## config.mk

```make
export PLATFORM = asap7
export DESIGN_NAME = instr_sequencer
export DESIGN_NICKNAME = d
export VERILOG_FILES = /design/src/rtl/instr_sequencer.sv
export SDC_FILE = /design/constraint.sdc
export NUM_CORES = 1
export LEC_CHECK = 0
export BUFFER_PORTS_ARGS = -buffer_cell BUFx2_ASAP7_75t_R
export CORE_AREA = 1 1 6.5 6.7
export CORNER = BC
export CTS_BUF_LIST = BUFx8_ASAP7_75t_R
export DETAILED_ROUTE_END_ITERATION = 10
export DIE_AREA = 0 0 7.5 7.7
export GPL_ROUTABILITY_DRIVEN = 0
export GPL_TIMING_DRIVEN = 0
export PLACE_DENSITY = 0.84
export SYNTH_ARGS = -nofsm -noshare
export SYNTH_HDL_FRONTEND = slang
export SYNTH_SLANG_ARGS = --single-unit
export TNS_END_PERCENT = 30
```

## constraint.sdc

```tcl
# times in ps, capacitances in fF
create_clock -name clk -period 250 [get_ports clk]
set_input_delay 12.5 -clock clk [delete_from_list [all_inputs] [get_ports clk]]
set_output_delay 12.5 -clock clk [all_outputs]
set_load 1 [all_outputs]
```

## src/rtl/instr_sequencer.sv

```systemverilog
// Decode/issue stage in front of the 4x4 datapath: turns 16-bit instructions into a registered
// ControlWord/ConstantIn pair, with WAIT/HALT sequencing. Optional issue counter under PERF_CNT_EN.
module instr_sequencer #(
  parameter int WAIT_W = 4,
  parameter int CNT_W  = 8
) (
  input  logic              clk,
  input  logic              nRST,
  input  logic [15:0]       instr,
  input  logic              instr_valid,
  output logic              instr_ready,
  input  logic              hold,
  output logic [12:0]       ControlWord,
`ifdef PERF_CNT_EN
  output logic [CNT_W-1:0]  issue_cnt,
`endif
  output logic [3:0]        ConstantIn,
  output logic              halted,
  output logic              illegal
);

  localparam logic [12:0] NOP_WORD = 13'h0001;

  typedef enum logic [1:0] {
    S_RUN,
    S_WAIT,
    S_HALTED
  } state_t;

  state_t              state, state_d;
  logic [WAIT_W-1:0]   wait_cnt, wait_cnt_d;
  logic [12:0]         cw_d;
  logic [3:0]          const_d;
  logic                accept;

  logic [3:0] op;
  logic [1:0] da, aa, ba;
  logic [3:0] imm;
  logic       unused_rsvd;

  assign op          = instr[15:12];
  assign da          = instr[11:10];
  assign aa          = instr[9:8];
  assign ba          = instr[7:6];
  assign imm         = instr[3:0];
  assign unused_rsvd = ^instr[5:4];

  always_ff @(posedge clk) begin
    if (!nRST) begin
      state       <= S_RUN;
      wait_cnt    <= '0;
      ControlWord <= NOP_WORD;
      ConstantIn  <= 4'h0;
      illegal     <= 1'b0;
    end else begin
      state       <= state_d;
      wait_cnt    <= wait_cnt_d;
      ControlWord <= cw_d;
      ConstantIn  <= const_d;
      if (accept && op == 4'hE)
        illegal <= 1'b1;
    end
  end

  // WAIT N stays in S_WAIT for N cycles; the count keeps running even under hold.
  always_comb begin
    state_d    = state;
    wait_cnt_d = wait_cnt;
    case (state)
      S_RUN: begin
        if (accept && op == 4'hD && imm != 4'h0) begin
          state_d    = S_WAIT;
          wait_cnt_d = WAIT_W'(imm);
        end else if (accept && op == 4'hF) begin
          state_d = S_HALTED;
        end
      end
      S_WAIT: begin
        wait_cnt_d = wait_cnt - WAIT_W'(1);
        if (wait_cnt <= WAIT_W'(1))
          state_d = S_RUN;
      end
      S_HALTED: state_d = S_HALTED;
      default:  state_d = S_RUN;
    endcase
  end

  always_comb begin
    instr_ready = nRST & (state == S_RUN) & ~hold;
    accept      = instr_valid & instr_ready;
    halted      = (state == S_HALTED);
    cw_d        = NOP_WORD;
    const_d     = ConstantIn;
    if (accept && op >= 4'h1 && op <= 4'hC) begin
      cw_d    = {da, aa, ba, 1'b0, 4'b0000, 1'b0, 1'b0};
      const_d = imm;
      case (op)
        4'h1:    cw_d[5:2] = 4'b0000;
        4'h2:    cw_d[5:2] = 4'b0001;
        4'h3:    cw_d[5:2] = 4'b0010;
        4'h4:    cw_d[5:2] = 4'b0101;
        4'h5:    cw_d[5:2] = 4'b0110;
        4'h6:    cw_d[5:2] = 4'b1000;
        4'h7:    cw_d[5:2] = 4'b1001;
        4'h8:    cw_d[5:2] = 4'b1010;
        4'h9:    cw_d[5:2] = 4'b1011;
        4'hA:    begin cw_d[5:2] = 4'b1100; cw_d[6] = 1'b1; end
        4'hB:    begin cw_d[5:2] = 4'b0010; cw_d[6] = 1'b1; end
        4'hC:    cw_d[1] = 1'b1;
        default: cw_d = NOP_WORD;
      endcase
    end
  end

`ifdef PERF_CNT_EN
  always_ff @(posedge clk) begin
    if (!nRST)
      issue_cnt <= '0;
    else if (accept && op >= 4'h1 && op <= 4'hC)
      issue_cnt <= issue_cnt + CNT_W'(1);
  end
`else
  logic [CNT_W-1:0] unused_cnt_w;
  assign unused_cnt_w = '0;
`endif

endmodule

```

## asap7_excerpts/config.mk

```make
# From asap7/config.mk (excerpt)
# A value set with ?= is a default, which the design's own settings replace.
export DONT_USE_CELLS          = *x1p*_ASAP7* *xp*_ASAP7*
export DONT_USE_CELLS          += SDF* ICG*
export MIN_ROUTING_LAYER       ?= M2
export MIN_CLK_ROUTING_LAYER   ?= M4
export MAX_ROUTING_LAYER       ?= M7
```

## asap7_excerpts/tech.lef

```lef
# From asap7/lef/asap7_tech_1x_201209.lef (excerpt)
LAYER M2
  TYPE ROUTING ;
  DIRECTION HORIZONTAL ;
  WIDTH 0.018 ;
  PITCH 0.045 0.036 ;
END M2
LAYER M3
  TYPE ROUTING ;
  DIRECTION VERTICAL ;
  PITCH 0.036 ;
  WIDTH 0.018 ;
END M3
LAYER M4
  TYPE ROUTING ;
  DIRECTION HORIZONTAL ;
  PITCH 0.048 ;
  WIDTH 0.024 ;
END M4
LAYER M5
  TYPE ROUTING ;
  DIRECTION VERTICAL ;
  PITCH 0.048 ;
  WIDTH 0.024 ;
END M5
LAYER M6
  TYPE ROUTING ;
  DIRECTION HORIZONTAL ;
  PITCH 0.064 ;
  WIDTH 0.032 ;
END M6
LAYER M7
  TYPE ROUTING ;
  DIRECTION VERTICAL ;
  PITCH 0.064 ;
  WIDTH 0.032 ;
  TYPE ROUTING ;
  DIRECTION VERTICAL ;
END M7
# From asap7/lef/asap7sc7p5t_28_R_1x_220121a.lef (excerpt)
SITE asap7sc7p5t
  CLASS CORE ;
  SIZE 0.054 BY 0.270 ;
END asap7sc7p5t
```

## asap7_excerpts/setRC.tcl

```tcl
# From asap7/setRC.tcl (excerpt)
# kohm/um and fF/um, for estimates until the routed wires are extracted.
set_layer_rc -layer M2 -resistance 4.62311E-02 -capacitance 1.84542E-01
set_layer_rc -layer M3 -resistance 3.63251E-02 -capacitance 1.53955E-01
set_layer_rc -layer M4 -resistance 2.03083E-02 -capacitance 1.89434E-01
set_layer_rc -layer M5 -resistance 1.93005E-02 -capacitance 1.71593E-01
set_layer_rc -layer M6 -resistance 1.18619E-02 -capacitance 1.76146E-01
set_layer_rc -layer M7 -resistance 1.25311E-02 -capacitance 1.47030E-01
set_wire_rc -signal -resistance 3.23151E-02 -capacitance 1.73323E-01
set_wire_rc -clock -resistance 5.13971E-02 -capacitance 1.44549E-01
```

## asap7_excerpts/cells.lib

```liberty
/* Excerpt of the cell library that the flow read, with its values unchanged. It holds, for a
   selection of cell families, the type with the most instances after synthesis of run 1. It also
   covers part of the worst setup path after synthesis of run 1. Delay tables are given for some
   arcs of that path, cut to the rows and columns near its slews and loads. Where several tables fit
   an arc's edges, the slowest sets its delay; tables that set no delay on this path are left out.
   Further tables are examples, with their first few index points only. All files have the units and
   conditions of the first. Everything else is left out. */
/* asap7/lib/NLDM/asap7sc7p5t_AO_RVT_FF_nldm_211120.lib.gz */
library (asap7sc7p5t_AO_RVT_FF_nldm_211120) {
  delay_model : table_lookup;
  capacitive_load_unit (1,ff);
  leakage_power_unit : "1pW";
  time_unit : "1ps";
  voltage_unit : "1V";
  nom_temperature : 0;
  nom_voltage : 0.77;
  operating_conditions (PVT_0P77V_0C) {
    process : 1;
    temperature : 0;
    voltage : 0.77;
  }
  lu_table_template (delay_template_7x7_x1) {
    variable_1 : input_net_transition;
    variable_2 : total_output_net_capacitance;
  }
  cell (AO21x2_ASAP7_75t_R) {
    area : 0.10206;
    pin (Y) {
      direction : output;
      function : "(A1 * A2) + (B)";
      timing () {
        related_pin : "A1";
        timing_sense : positive_unate;
        timing_type : combinational;
        cell_fall (delay_template_7x7_x1) {
          index_1 ("10, 20");
          index_2 ("1.44, 2.88, 5.76");
          values ( \
            "18.8676, 21.3542, 25.482", \
            "22.0523, 24.496, 28.6071" \
          );
        }
      }
    }
    pin (A1) {
      direction : input;
      capacitance : 0.619635;
    }
    pin (A2) {
      direction : input;
      capacitance : 0.635558;
    }
    pin (B) {
      direction : input;
      capacitance : 0.635811;
    }
  }
}
/* asap7/lib/NLDM/asap7sc7p5t_INVBUF_RVT_FF_nldm_220122.lib.gz */
library (asap7sc7p5t_INVBUF_RVT_FF_nldm_211120) {
  cell (INVx1_ASAP7_75t_R) {
    area : 0.04374;
    leakage_power () {
      value : 32.6162;
    }
    pin (Y) {
      direction : output;
      function : "!A";
    }
    pin (A) {
      direction : input;
      capacitance : 0.683716;
    }
  }
}
/* asap7/lib/NLDM/asap7sc7p5t_OA_RVT_FF_nldm_211120.lib.gz */
library (asap7sc7p5t_OA_RVT_FF_nldm_211120) {
  lu_table_template (delay_template_7x7_x1) {
    variable_1 : input_net_transition;
    variable_2 : total_output_net_capacitance;
  }
  cell (OA211x2_ASAP7_75t_R) {
    area : 0.11664;
    pin (Y) {
      direction : output;
      function : "(A1 * B * C) + (A2 * B * C)";
      timing () {
        related_pin : "B";
        timing_sense : positive_unate;
        timing_type : combinational;
        when : "(A1 * A2 * C)";
        cell_fall (delay_template_7x7_x1) {
          index_1 ("10, 20, 40");
          index_2 ("1.44, 2.88");
          values ( \
            "27.1545, 30.0301", \
            "30.2822, 33.1619", \
            "37.2423, 40.0897" \
          );
        }
      }
    }
    pin (A1) {
      direction : input;
      capacitance : 0.541166;
    }
    pin (A2) {
      direction : input;
      capacitance : 0.570419;
    }
    pin (B) {
      direction : input;
      capacitance : 0.437017;
    }
    pin (C) {
      direction : input;
      capacitance : 0.447261;
    }
  }
}
/* asap7/lib/NLDM/asap7sc7p5t_SIMPLE_RVT_FF_nldm_211120.lib.gz */
library (asap7sc7p5t_SIMPLE_RVT_FF_nldm_250407) {
  lu_table_template (delay_template_7x7) {
    variable_1 : input_net_transition;
    variable_2 : total_output_net_capacitance;
  }
  power_lut_template (power_template_7x7) {
    variable_1 : input_transition_time;
    variable_2 : total_output_net_capacitance;
  }
  cell (AND3x1_ASAP7_75t_R) {
    area : 0.08748;
    cell_leakage_power : 64.4823;
    leakage_power () {
      value : 64.4823;
    }
    pin (Y) {
      direction : output;
      function : "(A * B * C)";
      internal_power () {
        related_pin : "C";
        rise_power (power_template_7x7) {
          index_1 ("5, 10");
          index_2 ("0.72, 1.44");
          values ( \
            "0.362125, 0.371959", \
            "0.351447, 0.361175" \
          );
        }
      }
    }
    pin (A) {
      direction : input;
      capacitance : 0.653322;
    }
    pin (B) {
      direction : input;
      capacitance : 0.612447;
    }
    pin (C) {
      direction : input;
      capacitance : 0.645417;
    }
  }
  cell (AND5x1_ASAP7_75t_R) {
    area : 0.11664;
    pin (Y) {
      direction : output;
      function : "(A * B * C * D * E)";
      timing () {
        related_pin : "A";
        timing_sense : positive_unate;
        timing_type : combinational;
        cell_fall (delay_template_7x7) {
          index_1 ("5, 10");
          index_2 ("5.76, 11.52, 23.04");
          values ( \
            "25.2818, 38.6413, 65.2552", \
            "27.0141, 40.3863, 67.0058" \
          );
        }
      }
    }
    pin (A) {
      direction : input;
      capacitance : 0.565781;
    }
    pin (B) {
      direction : input;
      capacitance : 0.521039;
    }
    pin (C) {
      direction : input;
      capacitance : 0.519626;
    }
    pin (D) {
      direction : input;
      capacitance : 0.519304;
    }
    pin (E) {
      direction : input;
      capacitance : 0.560405;
    }
  }
}
/* asap7/lib/NLDM/asap7sc7p5t_SEQ_RVT_FF_nldm_220123.lib */
library (asap7sc7p5t_SEQ_RVT_FF_nldm_220123) {
  lu_table_template (delay_template_7x7) {
    variable_1 : input_net_transition;
    variable_2 : total_output_net_capacitance;
  }
  power_lut_template (passive_power_template_7x1) {
    variable_1 : input_transition_time;
  }
  cell (DFFHQNx1_ASAP7_75t_R) {
    area : 0.2916;
    leakage_power () {
      value : 150.698;
    }
    pin (QN) {
      direction : output;
      function : "IQN";
      timing () {
        related_pin : "CLK";
        timing_sense : non_unate;
        timing_type : rising_edge;
        cell_fall (delay_template_7x7) {
          index_1 ("5, 10");
          index_2 ("0.72, 1.44, 2.88");
          values ( \
            "32.221, 35.789, 41.5655", \
            "33.746, 37.3171, 43.095" \
          );
        }
      }
    }
    pin (CLK) {
      direction : input;
      capacitance : 0.52201;
      internal_power () {
        when : "(!D * !QN)";
        fall_power (passive_power_template_7x1) {
          index_1 ("5, 10, 20");
          values ( \
            "0.729938, 0.724046, 0.718802" \
          );
        }
      }
    }
    pin (D) {
      direction : input;
      capacitance : 0.62135;
    }
    ff (IQN,IQNN) {
      clocked_on : "CLK";
      next_state : "!D";
    }
  }
}
```

======== The excerpt's cells in the synthesized netlist of run 1 ========
instances and area
  cell type                      count  area of all instances (um^2)
  INVx1                          28     1.225
  DFFHQNx1                       24     6.998
  AND3x1                         16     1.400
  OA211x2                        10     1.166
  AND5x1                         2      0.233
  AO21x2                         1      0.102
  types not in the excerpt (18)  48     4.899
  total                          129    16.023

======== Cell delays on the worst setup path before layout of run 1 ========
Ideal clock, no wire load.
start of the path
  kind .................................... register to register
  clock arrival at the launching flip-flop .. 0.0 ps
arc by arc
  cell type  timing arc  edge in and out  input transition (ps)  load capacitance (fF)  arc delay (ps)
  DFFHQNx1   CLK->QN     rise->fall       0.0                    1.33                   33.7
  BUFx6f     A->Y        fall->fall       16.7                   6.48                   17.4
  AND5x1     A->Y        fall->fall       9.1                    3.01                   20.3
  AO21x2     A1->Y       fall->fall       17.9                   3.63                   24.9
  OA211x2    B->Y        fall->fall       13.5                   1.01                   27.4
  OA221x2    A2->Y       fall->fall       10.2                   0.62                   26.4
end of the path
  arrival ................................. 150.2 ps
  data required time ...................... 241.1 ps
  slack ................................... 91.0 ps

==> results.yml, run 1 <==
run_status:
  status: "completed"
worst_setup_path:
  timing.rr.start: "state[1]"
  cpPeakStageDelay_ps: 38
  end_kind: "flip-flop"
  crit_required_ps: 283
  path_cells: "BUFx6f > AND5x1 > AO21x2 > OA211x2 > OA221x2"
  crit_start: "state[1]"
  ff2ff_setup_slack_ps: 87
  start_kind: "flip-flop"
  critPathSlowestCell: "DFFHQNx1"
  critPathBufInv: 1
  crit_type: "flip-flop to flip-flop"
  reg2reg_to: "wait_cnt[0]"
  cp_max_fo: 10
  crit_family: "compound AO/OA/AOI/OAI gates"
  rr_worst_depth: 5
  cp_data_arrival_time_ps: 196
worst_hold_path:
  hp-start: "instr[3]"
  hold_class: "input port to flip-flop"
  min_to: "ConstantIn[3]"
  min_path_cells: 2
timing:
  drv_slew: 0
  fin_setup_tns_ps: 0
  period_needed_ps: 163
  finClkSkew_ps: 1.29
  finalSetupViolations: 0
  tightest_slew_ps: 35.1
  rsz0062_at_grt: "no"
  slew_headroom_pct: 89.0
  post-route-period-util_pct: 65.0
  hold_violations: 0
  fmax_ghz: 6.15
die:
  die_area_sq_um: 57.8
  core_area_sq_um: 29.5
  start_util_pct: 54.4
  fp.dieW_um: 7.50
  num_rows: 20
  io_pins: 40
  die_y_um: 7.70
power:
  p_per_area_nw_per_um2: 14500
  power_w: 0.000310
  power.leakage_nw: 14.0
  irDropWorstVdd_mv: 7.00
synth:
  synth-seq-cells: 24
  synth_nets: 149
  yosys.area.top_type: "DFFHQNx1"
  synth_cell_types: 24
  synth_seq_area_share_pct: 43.7
  synth_area_sq_um: 16.0
  netlist.area_leader.share_pct: 43.7
  synthTopCellsByArea: "DFFHQNx1 44%, AND3x1 8.7%, INVx1 7.6%, OA211x2 7.3%, OA21x2 5.7%"
  synthCells: 129
  avgSynthCellArea_sq_um: 0.124
  yosysWarnings: 1
global_routing:
  grt_pass1_vias: 1169
  grt_remaining_overflow: 0
  grtUsageTotal_pct: 6.33
  grt_pass1_wl_um: 487
  grt_max_degree: 14
route:
  post_drt_via_cell_ratio: 5.79
  wl_per_cell_um: 1.33
  ant_nets: 0
  vias: 1280
  drt_wl_total_um: 295
  drt_iter0_drc: 38
  firstDrtPassIters: 3
  drcViolationCount: 0
finish:
  areaGrowthSynthToFinish_pct: 33.5
  drive_above_1_share_pct: 49.7
  diodes: 0
  mostFrequentLayoutCells: "51 x BUFx2, 28 x INVx1, 24 x DFFHQNx1"
  fin_area_sq_um: 21.4
  nets: 202
  final_common_cell: "BUFx2"
  fill_cells: 155
  fin_cells: 221
place:
  placed_cell_area_sq_um: 19.7
  placed_cells: 204
  dp_hpwl_um: 226
  io_buffer_count: 35
clock_tree:
  cts-root-buf: "BUFx8"
  cts_tree: "done"
  post-cts-setup-buffers: 0
  cts_sinks: 24
  clockBufferDepth: 2
  clk_pin_slew_ps: 13
  cts_buffers: 3
  cts.repair.resized: 0
  cts_max_level: 1
  clock_latency_ps: 34
job:
  drv_cap: 0
[cells by family after synthesis]
kind of cell	share of synthesized area (%)
simple gates	20.9
xor+xnor	1.00
flops	43.7
buf+inv	11.4
compound gates	23.0
[area by class of cell]
type / instances / area [sq um] / area share (%)
plain buffers: 6 / 0.598 / 2.79
clock buffers: 4 / 0.700 / 3.27
inverters: 28 / 1.22 / 5.73
multi-input cells: 71 / 7.20 / 33.7
flip-flops and latches: 24 / 7.00 / 32.7
well taps: 40 / 1.17 / 5.45
repair buffers: 48 / 3.50 / 16.4
[Yosys cell counts]
cell	number
OA221x2	1
AOI211x1	1
BUFx3	1
OA21x2	9
OR4x2	1
INVx1	28
AO21x1	8
AND2x2	9
AOI22x1	1
NOR2x1	2
AO22x1	1
DFFHQNx1	24
BUFx6f	2
OR4x1	1
OA211x2	10
AO21x2	1
BUFx2	3
OR3x1	1
NAND2x1	4
XOR2x2	1
AND4x1	1
AND3x1	16
AND5x1	2
AOI21x1	1
[sequential cells by signal, summed over array words and instances (netlist names)]
name	count
ControlWord	13
illegal	1
state	2
ConstantIn	4
wait_cnt	4
[report_power, final]
| group | switching, W | internal [W] | leakage [nW] |
|---|---|---|---|
| Clock | 0.0000452 | 0.0000725 | 0.609 |
| Combinational | 0.0000186 | 0.0000230 | 9.49 |
| Sequential | 0.00000109 | 0.000149 | 3.91 |
[metal layers]
| metal | track usage, % | part of all wire, % | routed length (um) | vias to the layer above |
|---|---|---|---|---|
| M6 | 0 | 0 | 0 | 0 |
| M4 | 2.54 | 10 | 30 | 17 |
| M2 | 14.3 | 40 | 117 | 651 |
| M5 | 2.22 | 4.1 | 12 | 0 |
| M1 | - | - | - | 533 |
| M3 | 11.9 | 46 | 135 | 79 |
| M7 | 0 | 0 | 0 | - |
[how the worst max path moves through the flow]
stage                             end  slack [ps]  cells after the start
final                     wait_cnt[0]          87                      5
after global routing      wait_cnt[0]          85                      5
after CTS                 wait_cnt[0]          89                      5
after detailed placement  wait_cnt[0]          84                      5
after global placement    wait_cnt[0]          85                      5
after floorplan           wait_cnt[0]          91                      5
[timing repair]
item / 4_1_cts / 5_1_grt
endpoints found under the hold margin: 7 / 0
setup endpoints to repair: 0 / 0
hold buffers: 13 / 0
[metrics by stage]
step	hold slack [ps]	util (%)	setup WS, ps
3_5_place_dp	24.0	67.0	84.3
6_report	0.954	72.6	87.5
5_1_grt	0.675	72.6	85.3
3_3_place_gp	23.7	67.0	85.3
2_1_floorplan	12.0	-	91.0
4_1_cts	0.815	72.6	89.1
Power figures use the tool's default switching activity.
==> inputs of run 2 (changes only) <==
--- a/config.mk
+++ b/config.mk
@@ -6,14 +6,14 @@
 export NUM_CORES = 1
 export LEC_CHECK = 0
 export BUFFER_PORTS_ARGS = -buffer_cell BUFx2_ASAP7_75t_R
-export CORE_AREA = 1 1 6.5 6.7
+export CORE_AREA = 1 1 6.9 7.1
 export CORNER = BC
 export CTS_BUF_LIST = BUFx8_ASAP7_75t_R
 export DETAILED_ROUTE_END_ITERATION = 10
-export DIE_AREA = 0 0 7.5 7.7
+export DIE_AREA = 0 0 7.9 8.1
 export GPL_ROUTABILITY_DRIVEN = 0
 export GPL_TIMING_DRIVEN = 0
-export PLACE_DENSITY = 0.84
+export PLACE_DENSITY = 0.78
 export SYNTH_ARGS = -nofsm -noshare
 export SYNTH_HDL_FRONTEND = slang
 export SYNTH_SLANG_ARGS = --single-unit
==> constraint.sdc (replaced) <==
# times in ps, capacitances in fF
create_clock -name clk -period 140 [get_ports clk]
set_input_delay 7 -clock clk [delete_from_list [all_inputs] [get_ports clk]]
set_output_delay 7 -clock clk [all_outputs]
set_load 1 [all_outputs]
==> run 2 against run 1 <==
  * The flow now finishes with violations (setup timing)
  * Die area increased by 11%
  * Via count up 2.9%
  * Global-route usage about the same
  * Flip-flop and latch count unchanged
  * Core utilization shrank 6.5 points
  * Count of clock-buffer cells in the layout fell by 1
  * Critical path depth unchanged
  * Largest cell class unchanged
==> results.yml, run 2 (synthesized netlist as in run 1, its figures left out) <==
worst_setup_path:
  crit_family: "flip-flops"
  cp_data_arrival_time_ps: 180
  path_cells: "INVx2 > AND2x4 > AND5x1 > OA211x2 > OA21x2"
  critPathSlowestCell: "DFFHQNx2"
  cp_max_fo: 4
  end_kind: "flip-flop"
  cpPeakStageDelay_ps: 51
  crit_required_ps: 169
  ff2ff_setup_slack_ps: -11
  crit_type: "flip-flop to flip-flop"
  start_kind: "flip-flop"
  critPathBufInv: 1
power:
  irDropWorstVdd_mv: 18.2
  power.leakage_nw: 15.6
  power_frac_comb_pct: 15.2
  clkPwrFrac_pct: 34.9
  p_int_w: 0.000414
  seq_power_share_pct: 50.0
  p_per_area_nw_per_um2: 23400
  power_w: 0.000537
  p_sw_w: 0.000123
  switching_share_pct: 23.0
timing:
  rsz0062_at_grt: "yes"
  post-route-period-util_pct: 108
  finalSetupViolations: 16
  fmax_ghz: 6.62
  finClkSkew_ps: 1.72
  drv_slew: 0
  worst_slack_ps: -11.1
  fin_setup_tns_ps: -55.4
  tightest_slew_ps: 33.5
  period_needed_ps: 151
  hold_violations: 0
  slew_headroom_pct: 89.5
finish:
  drive_above_1_share_pct: 54.9
  diodes: 0
  biggestRegsByFlops: "ControlWord x13, ConstantIn x4, wait_cnt x4"
  fin_util_pct: 66.2
  top_register: "ControlWord"
  areaGrowthSynthToFinish_pct: 43.0
  final_common_cell: "BUFx2"
  nets: 214
  largest_register_ffs: 13
  fill_cells: 180
  mostFrequentLayoutCells: "54 x BUFx2, 27 x INVx1, 23 x DFFHQNx1"
global_routing:
  grt_remaining_overflow: 0
  grt_pass1_wl_um: 507
  grtUsageTotal_pct: 6.33
  grt_max_degree: 15
  grt_pass1_vias: 1279
route:
  drcViolationCount: 0
  ant_nets: 0
  wl_per_cell_um: 1.32
  post_drt_via_cell_ratio: 5.56
  drt_wl_total_um: 312
  firstDrtPassIters: 2
  vias: 1317
  drt_iter0_drc: 19
clock_tree:
  clk_pin_slew_ps: 14
  cts_buffers: 3
  cts_max_level: 1
  clock_latency_ps: 35
  clockBufferDepth: 2
  cts_tree: "done"
  cts_sinks: 24
  cts-root-buf: "BUFx8"
worst_hold_path:
  hold_class: "input port to flip-flop"
die:
  num_rows: 22
  core_area_sq_um: 34.6
  io_pins: 40
  fp.dieW_um: 7.90
  start_util_pct: 46.3
  die_area_sq_um: 64.0
  die_y_um: 8.10
run_status:
  status: "complete, but fails checks"
  violations: "setup timing"
place:
  dp_hpwl_um: 231
  pre_cts_slack_ps: -21.9
  io_buffer_count: 35
job:
  drv_cap: 0
[run 2: changes by cell type in the layout (fill, tap and decap cells not counted), moves of 2 or more]
cell / before / now
BUFx2: 51 / 54
BUFx6f: 2 / 4
AND2x2: 9 / 6
BUFx3: 1 / 8
AND2x4: 0 / 3
[run 2: worst min-delay path, cell delays in order]
cell,delay (ps)
BUFx2,15
NOR2x1,11
AND2x2,15
[run 2: layer usage]
metal,track usage [%],vias to the layer above,routed length (um)
M1,-,557,-
M2,11.3,677,112
M3,13.1,61,150
M4,2.42,22,29
M5,4.22,0,19
M6,0,0,0
M7,0,-,0
[run 2: per-stage QoR]
stage / hold WS [ps] / cell area (sq um) / instances
2_1_floorplan: 6.46 / 16.4 / 129
3_3_place_gp: 18.3 / 20.2 / 208
3_5_place_dp: 18.4 / 20.2 / 208
4_1_cts: 0.0171 / 22.6 / 236
5_1_grt: 1.14 / 22.9 / 237
6_report: 0.954 / 22.9 / 237
[run 2: path summary, 6_finish.rpt]
check	startpoint	endpoint	cells after the start
max	state[0]	wait_cnt[3]	5
min	instr[12]	ControlWord[1]	3
max reg2reg	state[0]	wait_cnt[3]	5
min reg2reg	illegal	illegal	2
[run 2: timing repair]
| item | in CTS | in global routing |
|---|---|---|
| gates cloned | 0 | 1 |
| pin swaps | 3 | 4 |
| resized for setup | 0 | 6 |
| setup buffers | 6 | 0 |
| hold endpoints to repair | 13 | 0 |
| hold buffers | 18 | 0 |
| setup endpoints to repair | 16 | 17 |
[run 2: power by group through the flow]
stage	combinational, W	clock (W)	sequential, W
finish	0.0000815	0.000187	0.000268
global placement	0.0000672	0	0.000277
detailed placement	0.0000681	0	0.000277
global route	0.0000850	0.000197	0.000268
floorplan	0.0000447	0	0.000277
CTS	0.0000798	0.000189	0.000269
[run 2: layout make-up]
cell class,instances,area [sq um],share of cell area [%]
Clock buffer,3,0.525,2.29
Timing Repair Buffer,60,4.55,19.8
Buffer,6,0.671,2.93
Inverter,28,1.24,5.41
Sequential cell,24,7.01,30.6
Tap cell,44,1.28,5.60
Clock inverter,1,0.0729,0.318
Multi-Input combinational cell,71,7.57,33.0
==> inputs of run 3 (changes only) <==
--- a/config.mk
+++ b/config.mk
@@ -5,15 +5,16 @@
 export SDC_FILE = /design/constraint.sdc
 export NUM_CORES = 1
 export LEC_CHECK = 0
+export ABC_AREA = 1
 export BUFFER_PORTS_ARGS = -buffer_cell BUFx2_ASAP7_75t_R
-export CORE_AREA = 1 1 6.9 7.1
+export CORE_AREA = 1 1 7.4 7.6
 export CORNER = BC
 export CTS_BUF_LIST = BUFx8_ASAP7_75t_R
 export DETAILED_ROUTE_END_ITERATION = 10
-export DIE_AREA = 0 0 7.9 8.1
+export DIE_AREA = 0 0 8.4 8.6
 export GPL_ROUTABILITY_DRIVEN = 0
 export GPL_TIMING_DRIVEN = 0
-export PLACE_DENSITY = 0.78
+export PLACE_DENSITY = 0.77
 export SYNTH_ARGS = -nofsm -noshare
 export SYNTH_HDL_FRONTEND = slang
 export SYNTH_SLANG_ARGS = --single-unit
==> run 3 against run 2 <==
  * The run still ends with setup timing unresolved
  * Total power grew 0.92%
  * Core utilization shrank 2.6 points
  * Cell count grew 16%
  * Maximum frequency shrank 2.4%
  * Hold slack gained 0.38 ps
  * Die area grew 13%
  * Count of clock-buffer cells in the layout is the same
  * Clock power shrank 7%
  * Wire length grew 5.1%
  * Via count grew 6.1%
  * Non-clock buffer count shrank 1
  * Critical path type unchanged
==> results.yml, run 3 <==
place:
  io_buffer_count: 36
  placed_cell_area_sq_um: 23.4
  pre_cts_slack_ps: -27.1
  dp_hpwl_um: 246
worst_setup_path:
  crit_start: "state[1]"
  timing.rr.start: "state[1]"
  ff2ff_setup_slack_ps: -15
  end_kind: "flip-flop"
  path_cells: "BUFx6f > NAND2x2 > NOR3x1 > AOI21x1 > OAI21x1 > AOI21x1"
  cpPeakStageDelay_ps: 39
  crit_type: "flip-flop to flip-flop"
  cp_data_arrival_time_ps: 177
  cp_max_fo: 5
  start_kind: "flip-flop"
  crit_required_ps: 162
  critPathSlowestCell: "DFFHQNx1"
  cpMostUsedCell: "AOI21x1"
finish:
  fill_cells: 237
  areaGrowthSynthToFinish_pct: 35.6
  drive_above_1_share_pct: 39.9
  nets: 250
  seq_area_sq_um: 7.01
  diodes: 0
  top_register: "ControlWord"
  mostFrequentLayoutCells: "54 x BUFx2, 36 x INVx1, 23 x DFFHQNx1"
  biggestRegsByFlops: "ControlWord x13, ConstantIn x4, wait_cnt x4"
  fin_util_pct: 63.6
  final_common_cell: "BUFx2"
  multiInputGateArea_sq_um: 10.4
  largest_register_ffs: 13
  fin_area_sq_um: 26.2
synth:
  synthAdderAreaFrac_pct: 0
  synth-simple-area-share_pct: 33.7
  yosys.area.top_type: "DFFHQNx1"
  netlist.area_leader.share_pct: 36.2
  postSynth.asyncResetShare_pct: 0
  synth_nets: 183
  synth_seq_area_share_pct: 36.2
  synth-compound-area-share_pct: 17.9
  avgSynthCellArea_sq_um: 0.119
  synth_common_cells: "37 x INVx1, 24 x DFFHQNx1, 20 x NOR2x1"
  dominantRegCellSynth: "DFFHQNx1"
  synth_area_sq_um: 19.3
  yosysWarnings: 1
  synthTopCellsByArea: "DFFHQNx1 36%, NOR2x1 9.0%, INVx1 8.4%, NAND2x1 8.1%, AOI21x1 6.6%"
  synth_comb_area_leader: "simple AND/OR/NAND/NOR gates"
  synthCells: 163
  synth-xor-area-share_pct: 1.66
  synth-seq-cells: 24
  synth_cell_types: 22
  yosysMostFrequentCell: "INVx1"
timing:
  finClkSkew_ps: 1.48
  slew_headroom_pct: 75.7
  drv_slew: 0
  finalSetupViolations: 22
  post-route-period-util_pct: 111
  hold_slack_ps: 1.34
  rsz0062_at_grt: "yes"
  worst_slack_ps: -14.8
  tightest_slew_ps: 77.8
  hold_violations: 0
  period_needed_ps: 155
  fmax_ghz: 6.46
power:
  power_w: 0.000542
  power.leakage_nw: 17.1
  p_per_area_nw_per_um2: 20700
  irDropWorstVdd_mv: 6.92
global_routing:
  grt_pass1_wl_um: 576
  grt_max_degree: 13
  grt_pass1_vias: 1423
  grt_remaining_overflow: 0
  grtUsageTotal_pct: 6.11
route:
  wl_per_cell_um: 1.19
  drcViolationCount: 0
  post_drt_via_cell_ratio: 5.06
  drt_wl_total_um: 328
  drt_iter0_drc: 20
  vias: 1397
  ant_nets: 0
  firstDrtPassIters: 3
run_status:
  status: "complete, but fails checks"
  violations: "setup timing"
worst_hold_path:
  hold_class: "input port to flip-flop"
  hp-start: "instr[13]"
die:
  die_y_um: 8.60
  die_area_sq_um: 72.2
  fp.dieW_um: 8.40
  core_area_sq_um: 41.3
  num_rows: 24
  start_util_pct: 46.9
  io_pins: 40
clock_tree:
  clock_latency_ps: 34
  clockBufferDepth: 2
  cts_buffers: 3
  cts_tree: "done"
  cts-root-buf: "BUFx8"
  cts_sinks: 24
  cts_max_level: 1
  clk_pin_slew_ps: 12
job:
  drv_cap: 0
-- run 3: changes by cell type after synthesis, sizes merged, moves of 6 or more --
cell,before,now
OA21,9,2
OA211,10,0
NAND2,4,20
AND3,16,7
AOI21,1,11
INV,28,38
NOR2,2,22
NAND3,0,6
OAI21,0,7
-- run 3: final timing paths --
path               endpoint  depth (start not counted)
max             wait_cnt[1]                          6
min reg2reg         illegal                          2
max reg2reg     wait_cnt[1]                          6
min          ControlWord[6]                          3
-- run 3: area by class of cell --
type                    count  area share [%]
plain buffers               3            1.44
well taps                  48            5.33
clock buffers               3            2.00
flip-flops and latches     24            26.7
inverters                  38            6.50
multi-input cells          98            39.7
repair buffers             62            18.3
-- run 3: logic make-up after synthesis --
kind of cell              Yosys count
AOI/OAI and AO/OA                  30
DFF                                24
and+or+nand+nor                    66
buffers and inverters              41
xor gates and xnor gates            2
-- run 3: through the flow --
stage / std cells / setup TNS (ps)
detailed placement: 247 / -423
floorplan: 163 / -247
global route: 276 / -309
global placement: 247 / -408
finish: 276 / -206
CTS: 276 / -191
-- run 3: power breakdown --
group / internal (W) / switching, W
clock: 0.0000977 / 0.0000757
sequential: 0.000267 / 0.00000235
combinational: 0.0000471 / 0.0000527
-- run 3: repair_timing --
| action | in CTS | in global routing |
|---|---|---|
| endpoints found under the hold margin | 14 | 0 |
| setup buffers | 7 | 0 |
| hold buffers | 19 | 0 |
| gates cloned | 0 | 0 |
| setup endpoints to repair | 23 | 23 |
| resized for setup | 5 | 2 |
| pin swaps | 1 | 2 |
-- run 3: metal layers --
metal / wire, um / track usage (%)
M2: 122 / 12.5
M3: 154 / 12.4
M4: 35 / 2.19
M7: 0 / 0
M6: 0 / 0
M5: 16 / 2.69
-- run 3: critical path: cells and delay by family, from the launching register on --
kind | cells | cell delay [ps]
DFF | 1 | 39
AOI/OAI and AO/OA | 3 | 49
and+or+nand+nor | 2 | 36
buffers and inverters | 1 | 17
